### config.mk
export PLATFORM = asap7
export DESIGN_NAME = frame_centroid
export DESIGN_NICKNAME = d
export VERILOG_FILES = /design/src/rtl/tracker_pkg.sv /design/src/rtl/seq_divider.sv /design/src/rtl/frame_centroid.sv
export SDC_FILE = /design/constraint.sdc
export NUM_CORES = 1
export LEC_CHECK = 0
export BUFFER_PORTS_ARGS = -buffer_cell BUFx4_ASAP7_75t_R
export CORE_ASPECT_RATIO = 0.5
export CORE_UTILIZATION = 40
export CORNER = TC
export DETAILED_ROUTE_END_ITERATION = 12
export PLACE_DENSITY = 0.69
export SYNTH_ARGS = -nofsm -noshare
export SYNTH_HDL_FRONTEND = slang
export SYNTH_SLANG_ARGS = --single-unit
### constraint.sdc
# times in ps, capacitances in fF
create_clock -name clk -period 1270 [get_ports clk]
set_clock_uncertainty 15 [all_clocks]
set_input_delay 127 -clock clk [delete_from_list [all_inputs] [get_ports clk]]
set_output_delay 127 -clock clk [all_outputs]
set_load 1 [all_outputs]
### src/rtl/tracker_pkg.sv
// Shared dimensions, derived widths and FSM encoding for the streaming
// bright-object centroid locator.
package tracker_pkg;

    localparam int IMG_COLS_DEF = 648;
    localparam int IMG_ROWS_DEF = 488;
    localparam int DIV_W_DEF    = 28;

    // x must hold IMG_COLS itself because the column counter saturates there
    localparam int X_W   = $clog2(IMG_COLS_DEF + 1);
    localparam int Y_W   = $clog2(IMG_ROWS_DEF);
    localparam int CNT_W = $clog2(IMG_COLS_DEF * IMG_ROWS_DEF + 1);

    typedef enum logic [1:0] {
        ST_IDLE,
        ST_ACCUM,
        ST_DIVIDE,
        ST_DONE
    } centroid_state_t;

endpackage

### src/rtl/seq_divider.sv
// Restoring unsigned divider, one quotient bit per clock, MSB first.
// done is high during the cycle whose clock edge produces the final quotient bit.
module seq_divider #(
    parameter int W  = 28,
    parameter int QW = 10
) (
    input  logic          clk,
    input  logic          resetn,
    input  logic          start,
    input  logic          abort,
    input  logic [W-1:0]  dividend,
    input  logic [W-1:0]  divisor,
    output logic [QW-1:0] quotient,
    output logic          done
);
    localparam int IW = $clog2(W);
    localparam logic [IW-1:0] ITER_LAST = IW'(W - 1);

    logic [W-1:0]  rem_reg;
    logic [W-1:0]  quo_reg;
    logic [W-1:0]  div_reg;
    logic [IW-1:0] iter_reg;
    logic          running_reg;

    logic [W:0] shifted;
    logic       take;

    // quo_reg doubles as the dividend shift register: its MSB feeds the remainder
    assign shifted  = {rem_reg, quo_reg[W-1]};
    assign take     = shifted >= {1'b0, div_reg};
    assign done     = running_reg && (iter_reg == ITER_LAST);
    assign quotient = quo_reg[QW-1:0];

    always_ff @(posedge clk or negedge resetn) begin
        if (!resetn) begin
            rem_reg     <= '0;
            quo_reg     <= '0;
            div_reg     <= '0;
            iter_reg    <= '0;
            running_reg <= 1'b0;
        end else if (abort) begin
            running_reg <= 1'b0;
        end else if (start) begin
            rem_reg     <= '0;
            quo_reg     <= dividend;
            div_reg     <= divisor;
            iter_reg    <= '0;
            running_reg <= 1'b1;
        end else if (running_reg) begin
            rem_reg  <= take ? W'(shifted - {1'b0, div_reg}) : shifted[W-1:0];
            quo_reg  <= {quo_reg[W-2:0], take};
            iter_reg <= iter_reg + IW'(1);
            if (iter_reg == ITER_LAST) begin
                running_reg <= 1'b0;
            end
        end
    end

endmodule

### src/rtl/frame_centroid.sv
// Thresholds pixels of one frame, accumulates column/row sums and the hit
// count, then divides to produce the integer centroid of the bright pixels.
module frame_centroid
    import tracker_pkg::*;
#(
    parameter int IMG_COLS = IMG_COLS_DEF,
    parameter int IMG_ROWS = IMG_ROWS_DEF,
    parameter int DIV_W    = DIV_W_DEF
) (
    input  logic             clk,
    input  logic             resetn,
    input  logic             frame_start,
    input  logic [7:0]       pixel,
    input  logic             data_valid,
    input  logic             line_valid,
    input  logic [7:0]       threshold,
    output logic [X_W-1:0]   cx,
    output logic [Y_W-1:0]   cy,
    output logic [CNT_W-1:0] pix_count,
    output logic             found,
    output logic             result_valid,
    output logic             busy
);
    localparam logic [X_W-1:0] COLS_X    = X_W'(IMG_COLS);
    localparam logic [Y_W-1:0] ROWS_LAST = Y_W'(IMG_ROWS - 1);

    centroid_state_t state_reg, state_next;

    logic [X_W-1:0]   x_reg;
    logic [Y_W-1:0]   y_reg;
    logic [CNT_W-1:0] count_reg;
    logic [DIV_W-1:0] sum_x_reg, sum_y_reg;
    logic             lv_d_reg;
    logic             div_start_reg;

    logic             line_end, qualify, div_start, div_done;
    logic [1:0]       div_done_vec;
    logic [X_W-1:0]   quot_x;
    logic [Y_W-1:0]   quot_y;

    assign line_end  = lv_d_reg && !line_valid;
    assign qualify   = data_valid && (x_reg < COLS_X) && (pixel >= threshold);
    assign div_start = div_start_reg && (count_reg != '0);
    assign div_done  = &div_done_vec;
    assign busy      = (state_reg != ST_IDLE);

    seq_divider #(.W(DIV_W), .QW(X_W)) u_div_x (
        .clk      (clk),
        .resetn   (resetn),
        .start    (div_start),
        .abort    (frame_start),
        .dividend (sum_x_reg),
        .divisor  (DIV_W'(count_reg)),
        .quotient (quot_x),
        .done     (div_done_vec[0])
    );

    seq_divider #(.W(DIV_W), .QW(Y_W)) u_div_y (
        .clk      (clk),
        .resetn   (resetn),
        .start    (div_start),
        .abort    (frame_start),
        .dividend (sum_y_reg),
        .divisor  (DIV_W'(count_reg)),
        .quotient (quot_y),
        .done     (div_done_vec[1])
    );

    always_ff @(posedge clk or negedge resetn) begin
        if (!resetn) begin
            state_reg <= ST_IDLE;
        end else begin
            state_reg <= state_next;
        end
    end

    always_comb begin
        state_next = state_reg;
        if (frame_start) begin
            state_next = ST_ACCUM;
        end else begin
            case (state_reg)
                ST_ACCUM:  if (line_end && (y_reg == ROWS_LAST)) state_next = ST_DIVIDE;
                ST_DIVIDE: if ((count_reg == '0) || div_done) state_next = ST_DONE;
                ST_DONE:   state_next = ST_IDLE;
                default:   state_next = state_reg;
            endcase
        end
    end

    always_ff @(posedge clk or negedge resetn) begin
        if (!resetn) begin
            x_reg         <= '0;
            y_reg         <= '0;
            count_reg     <= '0;
            sum_x_reg     <= '0;
            sum_y_reg     <= '0;
            lv_d_reg      <= 1'b0;
            div_start_reg <= 1'b0;
            cx            <= '0;
            cy            <= '0;
            pix_count     <= '0;
            found         <= 1'b0;
            result_valid  <= 1'b0;
        end else begin
            lv_d_reg      <= line_valid;
            // divider operands are sampled one cycle into DIVIDE, after the last pixel lands
            div_start_reg <= (state_reg == ST_ACCUM) && (state_next == ST_DIVIDE);
            result_valid  <= 1'b0;
            if (frame_start) begin
                x_reg     <= '0;
                y_reg     <= '0;
                count_reg <= '0;
                sum_x_reg <= '0;
                sum_y_reg <= '0;
            end else if (state_reg == ST_ACCUM) begin
                if (qualify) begin
                    sum_x_reg <= sum_x_reg + DIV_W'(x_reg);
                    sum_y_reg <= sum_y_reg + DIV_W'(y_reg);
                    count_reg <= count_reg + CNT_W'(1);
                end
                if (data_valid && (x_reg < COLS_X)) begin
                    x_reg <= x_reg + X_W'(1);
                end
                if (line_end) begin
                    x_reg <= '0;
                    y_reg <= y_reg + Y_W'(1);
                end
            end else if (state_reg == ST_DONE) begin
                // divider registers may hold a stale quotient when it was skipped
                cx           <= (count_reg == '0) ? '0 : quot_x;
                cy           <= (count_reg == '0) ? '0 : quot_y;
                pix_count    <= count_reg;
                found        <= (count_reg != '0);
                result_valid <= 1'b1;
            end
        end
    end

endmodule

After elaboration in Yosys (flattened, before gate mapping) --
Cells that the tools add are included.
Operators by class: $add $sub $neg 9, magnitude comparators 4, equal/unequal tests 7, multiplexer cells 47, bitwise logic cells 2, reductions and logical operators 27
Operators by type and width (count):
- 28-bit two-way mux | 16
- 29-bit by 19-bit greater-or-equal comparator with 1-bit output | 2
- 19-bit two-way mux | 3
- 28-bit by 19-bit subtractor with 28-bit output | 2
- 10-bit two-way mux | 5
- 9-bit two-way mux | 4
- 28-bit by 10-bit adder with 28-bit output | 1
- 28-bit by 9-bit adder with 28-bit output | 1
- 5-bit two-way mux | 4
- 19-bit by 1-bit adder with 19-bit output, second input constant | 1
- 19-bit logical NOT | 1
- 19-bit nonzero test | 1
- 2-bit AND reduction | 7
- 2-bit nonzero test | 6
- 1-bit two-way mux | 11
- 10-bit by 1-bit adder with 10-bit output, second input constant | 1
- 5-bit by 1-bit adder with 5-bit output, second input constant | 2
- 5-bit equality test, second input constant | 2
- 10-bit < comparator, second input constant | 1
- 9-bit by 1-bit adder with 9-bit output, second input constant | 1
- 9-bit equality test, second input constant | 1
- 8-bit greater-or-equal comparator | 1
- 1-bit logical AND | 8
- 2-bit equality test, second input constant | 3
- other kinds (8) | 11
Word-level totals: register bits after elaboration 281, bits of input ports 21, output and inout bits 41, logic and storage cells 118

Logic depth before layout (Yosys ltp) --
Gate-level depths: netlist (run 1).
word-level depth 9, gate-level depth with buffers 13, depth with buffers taken out 12

Hierarchy --
Synthesis (run 1) repeated with hierarchy kept, for this count alone.
Second synthesis, totals: cells, all modules 2204, area total of the unflattened synthesis 305.611 um2
By module, submodules not included:
- frame_centroid | instances 1, cells each 876, area each 120.095 um2, sequential area each 52.313 um2
- seq_divider (u_div_x) | instances 1, cells each 670, area each 93.268 um2, sequential area each 34.117 um2
- seq_divider (u_div_y) | instances 1, cells each 658, area each 92.248 um2, sequential area each 34.117 um2

Worst setup path after synthesis (run 1) --
Ideal clock, no wire load.
path kind register to register, from register u_div_y.div_reg[0], to register u_div_y.rem_reg[26], setup time 28.6 ps, arrival 425.9 ps, required time 1226.4 ps, setup slack 800.5 ps, cell stages (with the launch flop) 13, path buffers 0, clock period less this slack 469.5 ps, cell sequence DFFASRHQNx1 INVx1 AND2x2 FAx1 NOR2x1 AO221x1 OAI21x1 AND5x1 NOR3x1 OR4x1 OA211x2 XOR2x2 OAI22x1
On the way: longest elaborated chain between the ends 4, elaborated cells between the ends (all ways) 5, classes of those cells add/sub: 1; order compare: 1; mux: 3
Ends and longest elaborated chain:
- start, declared | line seq_divider.sv:21 | logic [W-1:0] div_reg;
- start signal, assigned | line seq_divider.sv:46 | div_reg <= divisor;
- 28-bit by 19-bit subtractor with 28-bit output / 29-bit by 19-bit greater-or-equal comparator with 1-bit output (equally long branches) | line seq_divider.sv:50, seq_divider.sv:30
- 28-bit two-way mux (*) | line seq_divider.sv:50 | rem_reg <= take ? W'(shifted - {1'b0, div_reg}) : shifted[W-1:0];
- 28-bit two-way mux (*) | line seq_divider.sv:49 | end else if (running_reg) begin
- 28-bit two-way mux (*) | line seq_divider.sv:43 | end else if (start) begin
- end signal, assigned | line seq_divider.sv:50
- end, declared | line seq_divider.sv:19 | logic [W-1:0] rem_reg;
Mark *: on every way between the ends. The rest lies on a longest branch, timed or not. The select of a mux whose other input is x is not followed. A chain may end at the register's enable or synchronous reset.

Worst setup path after layout (run 1) --
from register count_reg[0], to register u_div_y.quo_reg[0]
On the way: longest elaborated chain between the ends 4, elaborated cells between the ends (all ways) 5, classes of those cells mux: 1; reduce/logical: 4
Ends and longest elaborated chain:
- start, declared | line frame_centroid.sv:31 | logic [CNT_W-1:0] count_reg;
- start signal, assigned | line frame_centroid.sv:120 | count_reg <= count_reg + CNT_W'(1);
- 19-bit nonzero test (*) | line frame_centroid.sv:43 | assign div_start = div_start_reg && (count_reg != '0);
- 1-bit logical AND (*) | line frame_centroid.sv:43
- 2-bit nonzero test (no source line)
- 2-bit AND reduction (no source line)
- end signal, assigned | line seq_divider.sv:45 | quo_reg <= dividend;
- end signal, assigned | line seq_divider.sv:51 | quo_reg <= {quo_reg[W-2:0], take};
- end, declared | line seq_divider.sv:20 | logic [W-1:0] quo_reg;
Mark *: on every way between the ends. The rest lies on a longest branch, timed or not.

==> impl_metrics.tcl, run 1 <==
set metrics [dict create \
    tightest_slew_ps 269 \
    min_path_type "in -> reg" \
    synth_seq_cells 281 \
    netlist.area_leader.share_pct 39.1 \
    via_per_inst 8.03 \
    antennaDiodeCount 0 \
    hold_viol 0 \
    synth_top_flop_cell "DFFASRHQNx1" \
    switchingPower_mw 0.179 \
    drtPass1Iterations 4 \
    avgSynthCellArea_um2 0.144 \
    cp-start-kind "flip-flop" \
    cap_violations 0 \
    p_seq_share_pct 40.3 \
    grt_pass1_wl_um 8530 \
    clock_latency_ps 87 \
    synth_adder_area_share_pct 1.85 \
    ys_types 50 \
    synth.yosys.warnings 1 \
    totalWireLength_um 5440 \
    yosysMostFrequentCell "DFFASRHQNx1" \
    required_ps 1334 \
    regArea_um2 107 \
    drt_iter0_markers 504 \
    synth_largest_area_cell "DFFASRHQNx1" \
    grt_pass1_vias 16400 \
    swShare_pct 33.7 \
    arrival_ps 688 \
    place_ws_ps 622 \
    cts_resized 0 \
    relSlewSlack_pct 16.0 \
    layoutNonFillerInstCount 2307 \
    tns_ps 0 \
    dp_cells 2280 \
    syn-cell-area_um2 272 \
    die_x_um 38.9 \
    synth_area_leaders "DFFASRHQNx1 39%, XNOR2x2 5.7%, NAND2x1 3.9%" \
    p_per_area_mw_per_mm2 1810 \
    grt_max_degree 164 \
    setup_slack_ps 646 \
    criticalPathCategory "reg -> reg" \
    synth_compound_area_share_pct 23.6 \
    synth_commonest_cells "281 x DFFASRHQNx1, 176 x INVx1, 122 x NAND2x1" \
    core-area_um2 676 \
    synth_xor_area_share_pct 8.38 \
    antenna_left 0 \
    ys_async_sr_fraction_pct 100 \
    grt.busiest_layer "M2" \
    gr-usage-m4_pct 1.14 \
    portBuffers 61 \
    grt_setup_unrepaired "false" \
    drive_gt1_share_pct 29.2 \
    track_usage_pct 8.06 \
    nNetsFinal 2153 \
    syn_inst 1886 \
    cts_tree "done" \
    vias 18500 \
    slew_viol_final 0 \
    clock-sinks 281 \
    hold_buffers 0 \
    power.leakage_nw 219 \
    htreeDepth 1 \
    cts_setup_buffers 0 \
    synth_comb_area_leader "compound AO/OA/AOI/OAI gates" \
    drcViolationCount 0 \
    place_congestion 0.570 \
    dp_hpwl_um 3800 \
    path_cells "AND4x1, AND5x1, AND5x2, NOR2x1, BUFx3, AO21x1, OA211x2, AO21x1" \
    fillers 3196 \
    initial_core_util_pct 40.2 \
    p_comb_share_pct 24.2 \
    multi_input_area_um2 148 \
    num_rows 68 \
    cts-root-buf "BUFx8" \
    synth-simple-area-share_pct 20.5 \
    post-route-period-util_pct 49.1 \
    use_m3_pct 17.4 \
    period_needed_ps 624 \
    dieArea_um2 795 \
    use_m2_pct 19.5 \
    status "finished, final reports clean" \
    clk_pin_slew_worst_paths_ps 19 \
    cp_top_family "compound AO/OA/AOI/OAI gates" \
    pin_count 62 \
    synth_seq_area_share_pct 39.1 \
    routedWlPerCell_um 2.36 \
    ir_worst_vdd_uv 892 \
    critPathBufInv 1 \
    slowest_stage "AO21x1" \
    syn_to_final_growth_pct 7.73 \
    grt.overflow.total 0 \
    cts_buffers 16 \
    cp_max_fo 56 \
    p_int_mw 0.351 \
    fp.dieH_um 20.4 \
    setup.worst_path.end_class "flip-flop" \
    max_freq_mhz 1600 \
    slowest_delay_ps 126 \
    setup_viol_count_final 0 \
    clock_tree.buffer_depth 3 \
    pwr-share-clk_pct 35.5 \
    cp_common_cell "AO21x1" \
]
worst paths after layout:
path	from	endpoint	slack, ps	cells past startpoint
worst max-delay path	count_reg[0]	u_div_y.quo_reg[0]	646	8
worst max register to register	count_reg[0]	u_div_y.quo_reg[0]	646	8
max in group asynchronous	resetn	count_reg[6]	953	3
min in group asynchronous	resetn	u_div_y.rem_reg[19]	42	1
worst min-delay path	line_valid	lv_d_reg	35	1
worst min register to register	cx[5]	cx[5]	41	1
per-stage QoR:
step / util (%) / instance area (µm²) / power (mW) / hold slack, ps
3_3_place_gp: 42.4 / 287 / 0.344 / 40.1
2_1_floorplan: - / 284 / 0.324 / 38.6
5_1_grt: 43.4 / 293 / 0.547 / 29.6
6_report: 43.4 / 293 / 0.530 / 35.4
4_1_cts: 43.3 / 293 / 0.532 / 30.0
3_5_place_dp: 42.4 / 287 / 0.345 / 40.7
area by class of cell:
class                           count  share of cell area (%)
Clock buffer                       21                    1.92
Clock inverter                      5                   0.144
Inverter                          177                    2.67
Multi-Input combinational cell   1298                    50.4
Sequential cell                   281                    36.3
Tap cell                          171                    1.70
Tie cell                          281                    4.19
Timing Repair Buffer               73                    2.67
metal layers:
metal | routed length (µm) | up-vias
M7 | 0 | -
M6 | 0 | 0
M5 | 104 | 0
M4 | 412 | 96
M3 | 2800 | 907
M2 | 2120 | 10700
M1 | - | 6792
kinds of logic after synthesis:
| family | count (synthesis) |
|---|---|
| simple gates | 584 |
| compound gates | 536 |
| buf+inv | 306 |
| flops | 281 |
| xor+xnor | 142 |
| fa+ha+maj | 36 |
| other cells | 1 |
cells in the final DEF, fill, tap and decap left out, types with 7 or more instances in the layout:
cell type and instances:
AO221x1 7, OR4x1 29, OA21x2 76, AND5x1 12, AND4x1 21, AO32x1 37, NOR3x1 8, BUFx16f 14
OR5x1 12, XNOR2x2 96, DFFASRHQNx1 281, NAND3x1 30, OA22x2 31, AOI211x1 8, OR2x2 40, MAJx2 31
AND2x2 104, XOR2x2 44, BUFx4 60, AND3x1 63, BUFx3 10, OAI21x1 69, OA211x2 67, AO22x1 20
AO211x2 7, NAND2x1 122, AO21x1 120, TIEHIx1 281, OR3x1 98, OAI22x1 47, INVx1 174, AO31x2 11
NOR2x1 39, AOI21x1 22
power by group through the flow:
| stage | clock [mW] | combinational (mW) | sequential, mW |
|---|---|---|---|
| floorplan | 0 | 0.115 | 0.209 |
| global placement | 0 | 0.127 | 0.218 |
| CTS | 0.190 | 0.127 | 0.214 |
| global route | 0.198 | 0.134 | 0.215 |
| detailed placement | 0 | 0.127 | 0.218 |
| finish | 0.188 | 0.128 | 0.214 |
No activity file was read; power rests on OpenSTA's default activity.
==> inputs of run 2 (changes only) <==
--- a/config.mk
+++ b/config.mk
@@ -10,7 +10,7 @@
 export CORE_UTILIZATION = 40
 export CORNER = TC
 export DETAILED_ROUTE_END_ITERATION = 12
-export PLACE_DENSITY = 0.69
+export PLACE_DENSITY = 0.71
 export SYNTH_ARGS = -nofsm -noshare
 export SYNTH_HDL_FRONTEND = slang
 export SYNTH_SLANG_ARGS = --single-unit
==> constraint.sdc (replaced) <==
# times in ps, capacitances in fF
create_clock -name clk -period 540 [get_ports clk]
set_clock_uncertainty 15 [all_clocks]
set_input_delay 54 -clock clk [delete_from_list [all_inputs] [get_ports clk]]
set_output_delay 54 -clock clk [all_outputs]
set_load 1 [all_outputs]
==> run 2 against run 1 <==
Compared with the run above: die area unchanged; non-clock buffer count rose by 51; global-route usage about the same; largest cell class unchanged.
==> impl_metrics.tcl, run 2 (same netlist as run 1, synthesis figures left out) <==
set metrics [dict create \
    initial_core_util_pct 40.2 \
    vias 18700 \
    cts_resized 0 \
    dp_cells 2326 \
    portBuffers 61 \
    final_cell_mix "281 x DFFASRHQNx1, 281 x TIEHIx1, 174 x INVx1" \
    relSlewSlack_pct 19.1 \
    wl_m2_um 2100 \
    clock_tree.buffer_depth 3 \
    clock-sinks 281 \
    required_ps 595 \
    grt_pass1_wl_um 8570 \
    setup.worst_path.end_class "flip-flop" \
    grt_setup_unrepaired "false" \
    period_needed_ps 486 \
    cp.depth 11 \
    slowest_delay_ps 72 \
    clk_pin_slew_worst_paths_ps 18 \
    drt_iter0_markers 470 \
    num_rows 68 \
    cts_tree "done" \
    grt_pass1_vias 16800 \
    switchingPower_mw 0.427 \
    arrival_ps 541 \
    pin_count 62 \
    clock_latency_ps 91 \
    post-route-period-util_pct 90.1 \
    drive_gt1_share_pct 30.9 \
    nNetsFinal 2204 \
    hold_viol 0 \
    p_int_mw 0.826 \
    tns_ps 0 \
    antenna_left 0 \
    cp_common_cell "MAJx2" \
    min_path_type "in -> async" \
    via_per_inst 7.92 \
    path_cells "INVx1, FAx1, MAJx2, OA221x2, OA31x2, MAJx2, MAJx2, AO211x2, OR5x1, XOR2x2, AND2x2" \
    cp-start-kind "flip-flop" \
    htreeDepth 1 \
    layoutNonFillerInstCount 2358 \
    max_freq_mhz 2060 \
    power.leakage_nw 229 \
    p_seq_share_pct 39.5 \
    syn_to_final_growth_pct 9.55 \
    wl_m3_um 2730 \
    dp_hpwl_um 3860 \
    drcViolationCount 0 \
    pwr-share-clk_pct 35.4 \
    grt_max_degree 116 \
    cap_violations 0 \
    criticalPathCategory "reg -> reg" \
    die_x_um 38.9 \
    drtPass1Iterations 4 \
    track_usage_pct 8.06 \
    place_congestion 0.590 \
    routedWlPerCell_um 2.29 \
    reg2reg_depth 11 \
    antennaDiodeCount 0 \
    slowest_stage "DFFASRHQNx1" \
    critPathBufInv 1 \
    status "finished, final reports clean" \
    highest_layer "M5" \
    p_comb_share_pct 25.2 \
    ir_worst_vdd_uv 2170 \
    tightest_slew_ps 259 \
    cts-root-buf "BUFx8" \
    dieArea_um2 795 \
    totalWireLength_um 5400 \
    p_per_area_mw_per_mm2 4200 \
    setup_viol_count_final 0 \
    cp_top_family "adder cells" \
    wl_m4_um 429 \
    cp_max_fo 13 \
    swShare_pct 34.1 \
    fp.dieH_um 20.4 \
    cts_buffers 16 \
    grt.overflow.total 0 \
    slew_viol_final 0 \
    core-area_um2 676 \
]
-- run 2: cell types whose count changed in the layout (fill, tap and decap cells not counted), moves of 2 or more --
cell    delta
BUFx3     +38
BUFx6f     +8
BUFx2      +6
BUFx10     +2
BUFx8      -2
INVx3      -2
-- run 2: power groups by stage --
| stage | logic, mW | registers [mW] | clock network [mW] |
|---|---|---|---|
| 2_1_floorplan | 0.271 | 0.491 | 0 |
| 3_3_place_gp | 0.310 | 0.505 | 0 |
| 3_5_place_dp | 0.313 | 0.505 | 0 |
| 4_1_cts | 0.314 | 0.495 | 0.450 |
| 5_1_grt | 0.330 | 0.497 | 0.467 |
| 6_report | 0.315 | 0.495 | 0.443 |
-- run 2: per-layer routing --
layer  vias up  global-route usage, %
M6           0                      0
M5           0                   1.24
M2       10700                   19.7
M3         966                   17.1
M1        6894                      -
M4         105                  0.935
M7           -                      0
-- run 2: area by class of cell --
cell class                      count  area (µm²)
Multi-Input combinational cell   1298         148
Fill cell                        3225         378
Clock inverter                      6        1.14
Clock buffer                       20        5.38
Timing Repair Buffer              124        12.3
Inverter                          177        7.83
Sequential cell                   281         107
Tap cell                          171        4.99
Tie cell                          281        12.3
-- run 2: final timing paths --
kind                               from                  end  slack, ps
max                        sum_x_reg[1]        sum_x_reg[19]         54
min                              resetn  u_div_y.quo_reg[23]         11
max reg2reg                sum_x_reg[1]        sum_x_reg[19]         54
min reg2reg                       cy[5]                cy[5]         41
max in group asynchronous        resetn             x_reg[7]        408
min in group clk             line_valid             lv_d_reg         13
-- run 2: through the flow --
| stage | hold slack (ps) | setup slack (ps) | util, % | cell area (µm²) | power [mW] |
|---|---|---|---|---|---|
| 6_report | 10.6 | 53.5 | 44.1 | 298 | 1.25 |
| 5_1_grt | 3.57 | 42.2 | 44.1 | 298 | 1.29 |
| 4_1_cts | 4.54 | 55.9 | 44.1 | 298 | 1.26 |
| 3_5_place_dp | 41.9 | 60.8 | 43.1 | 291 | 0.818 |
| 3_3_place_gp | 40.9 | 63.5 | 43.1 | 291 | 0.815 |
| 2_1_floorplan | 17.8 | 70.5 | - | 284 | 0.761 |
-- run 2: tightest hold or removal path, cell delays in order --
cell	delay, ps
BUFx2	13
BUFx2	16
BUFx8	24
BUFx6f	42
-- run 2: repair_timing --
item / CTS / global route
endpoints found under the hold margin: 34 / 1
setup buffers: 0 / 0
hold buffers: 5 / 1
==> inputs of run 3 (changes only) <==
--- a/config.mk
+++ b/config.mk
@@ -7,10 +7,11 @@
 export LEC_CHECK = 0
 export BUFFER_PORTS_ARGS = -buffer_cell BUFx4_ASAP7_75t_R
 export CORE_ASPECT_RATIO = 0.5
-export CORE_UTILIZATION = 40
+export CORE_UTILIZATION = 35
 export CORNER = TC
 export DETAILED_ROUTE_END_ITERATION = 12
-export PLACE_DENSITY = 0.71
+export PLACE_DENSITY = 0.65
+export RECOVER_POWER = 25
 export SYNTH_ARGS = -nofsm -noshare
 export SYNTH_HDL_FRONTEND = slang
 export SYNTH_SLANG_ARGS = --single-unit
==> run 3 against run 2 <==
Compared with the run above: the run now ends with slew limit unresolved; fmax down 2.1%; die area up 13%; clock-buffer cell count unchanged; sequential power about the same; critical endpoint unchanged; non-clock buffer count down 2; first-iteration DRC count down 7.9%; critical path depth unchanged; register-to-register slack worse by 11 ps; sequential cell count unchanged; global-route usage down 0.83 points; clock power up 6.5%.
==> impl_metrics.tcl, run 3 (same netlist as run 1, synthesis figures left out) <==
set metrics [dict create \
    status "complete, but fails checks" \
    pin_count 62 \
    max_freq_mhz 2010 \
    criticalPathCategory "reg -> reg" \
    relSlewSlack_pct -28.3 \
    grt_pass1_vias 16600 \
    cp-start-kind "flip-flop" \
    clk_pin_slew_worst_paths_ps 24 \
    antennaDiodeCount 0 \
    setup_slack_ps 42.9 \
    num_rows 72 \
    hp-start "line_valid" \
    min_path_type "in -> reg" \
    dieArea_um2 900 \
    place_ws_ps 59.8 \
    initial_core_util_pct 35.6 \
    fillers 3677 \
    p_per_area_mw_per_mm2 4290 \
    drcViolationCount 0 \
    dp_cells 2332 \
    grt_max_degree 128 \
    hold_viol 0 \
    tns_ps 0 \
    drive_gt1_share_pct 30.9 \
    post-route-period-util_pct 92.0 \
    cap_violations 0 \
    core-area_um2 765 \
    timing.rr.end "sum_x_reg[19]" \
    setup_viol_count_final 0 \
    cts_tree "done" \
    cts_buffers 17 \
    drt_iter0_markers 433 \
    clock_tree.buffer_depth 3 \
    nNetsFinal 2203 \
    r2r_start "sum_x_reg[1]" \
    dp_hpwl_um 3970 \
    rrSetupSlack_ps 43 \
    grt_setup_unrepaired "false" \
    setup.worst_path.end_class "flip-flop" \
    ir_worst_vdd_uv 2940 \
    reg2reg_depth 11 \
    design_area_um2 298 \
    die_x_um 41.4 \
    power.leakage_nw 228 \
    violations "slew limit" \
    place_congestion 0.566 \
    cts-root-buf "BUFx8" \
    slew_viol_final 151 \
    cp_max_fo 13 \
    syn_to_final_growth_pct 9.68 \
    htreeDepth 1 \
    whs_path_depth 4 \
    place_area_um2 291 \
    p_total_mw 1.28 \
    grt_pass1_wl_um 8680 \
    track_usage_pct 7.22 \
    period_needed_ps 497 \
    drtPass1Iterations 4 \
    vias 18800 \
    fin_hold_ws_ps 5.37 \
    grt.overflow.total 0 \
    final_cell_mix "281 x DFFASRHQNx1, 281 x TIEHIx1, 174 x INVx1" \
    routedWlPerCell_um 2.34 \
    required_ps 596 \
    antenna_left 0 \
    arrival_ps 553 \
    tightest_slew_ps 411 \
    fp.dieH_um 21.7 \
    clock_latency_ps 97 \
    portBuffers 61 \
    clock-sinks 281 \
    utilization_pct 39.0 \
    holdPathEnd "lv_d_reg" \
    totalWireLength_um 5540 \
    via_per_inst 7.94 \
    layoutNonFillerInstCount 2370 \
]
==> run 3: cell count changes in the layout (fill, tap and decap cells not counted), moves of 2 or more <==
| cell | delta |
|---|---|
| BUFx2 | +3 |
| BUFx6f | -3 |
| BUFx3 | -2 |
| INVx4 | +2 |
| INVx6 | +2 |
==> run 3: final cells by class <==
type | count | area (µm²) | share of cell area [%]
flip-flops and latches | 281 | 107 | 35.7
inverters | 177 | 7.83 | 2.62
clock buffers | 20 | 5.50 | 1.84
tie cells | 281 | 12.3 | 4.12
well taps | 181 | 5.28 | 1.77
repair buffers | 122 | 11.8 | 3.97
clock inverters | 10 | 1.55 | 0.518
multi-input cells | 1298 | 148 | 49.5
==> run 3: worst max-delay path: stages, from the launching register on <==
cell and delay [ps]:
DFFASRHQNx1 75, INVx1 27, FAx1 33, MAJx2 38, OA221x2 35, OA31x2 28
MAJx2 29, MAJx2 32, AO211x2 44, OR5x1 56, XOR2x2 36, AND2x2 19
==> run 3: how the worst max path moves through the flow <==
stage / start / to / slack (ps)
after floorplan: u_div_y.div_reg[0] / u_div_y.rem_reg[26] / 70
after global placement: sum_x_reg[1] / sum_x_reg[19] / 64
after detailed placement: sum_x_reg[1] / sum_x_reg[19] / 60
after CTS: sum_x_reg[1] / sum_x_reg[19] / 55
after global routing: sum_x_reg[1] / sum_x_reg[19] / 32
final: sum_x_reg[1] / sum_x_reg[19] / 43
==> run 3: layer usage <==
layer	wire length (µm)	global-route usage, %	vias to the layer above
M7	0	0	-
M6	0	0	0
M5	96	0.855	0
M4	409	0.916	103
M3	2810	15.2	902
M2	2220	18.0	10900
M1	-	-	6895
==> run 3: power breakdown <==
group	leakage [nW]	switching, mW	total, mW	internal (mW)
clock	10.1	0.245	0.472	0.228
sequential	44.3	0.0410	0.494	0.453
combinational	174	0.160	0.314	0.154
==> run 3: repair_timing <==
action	in CTS	in global routing
setup buffers	0	0
resized for setup	0	0
hold buffers	6	0
hold endpoints to repair	100	0
endpoints found under the setup margin	0	0
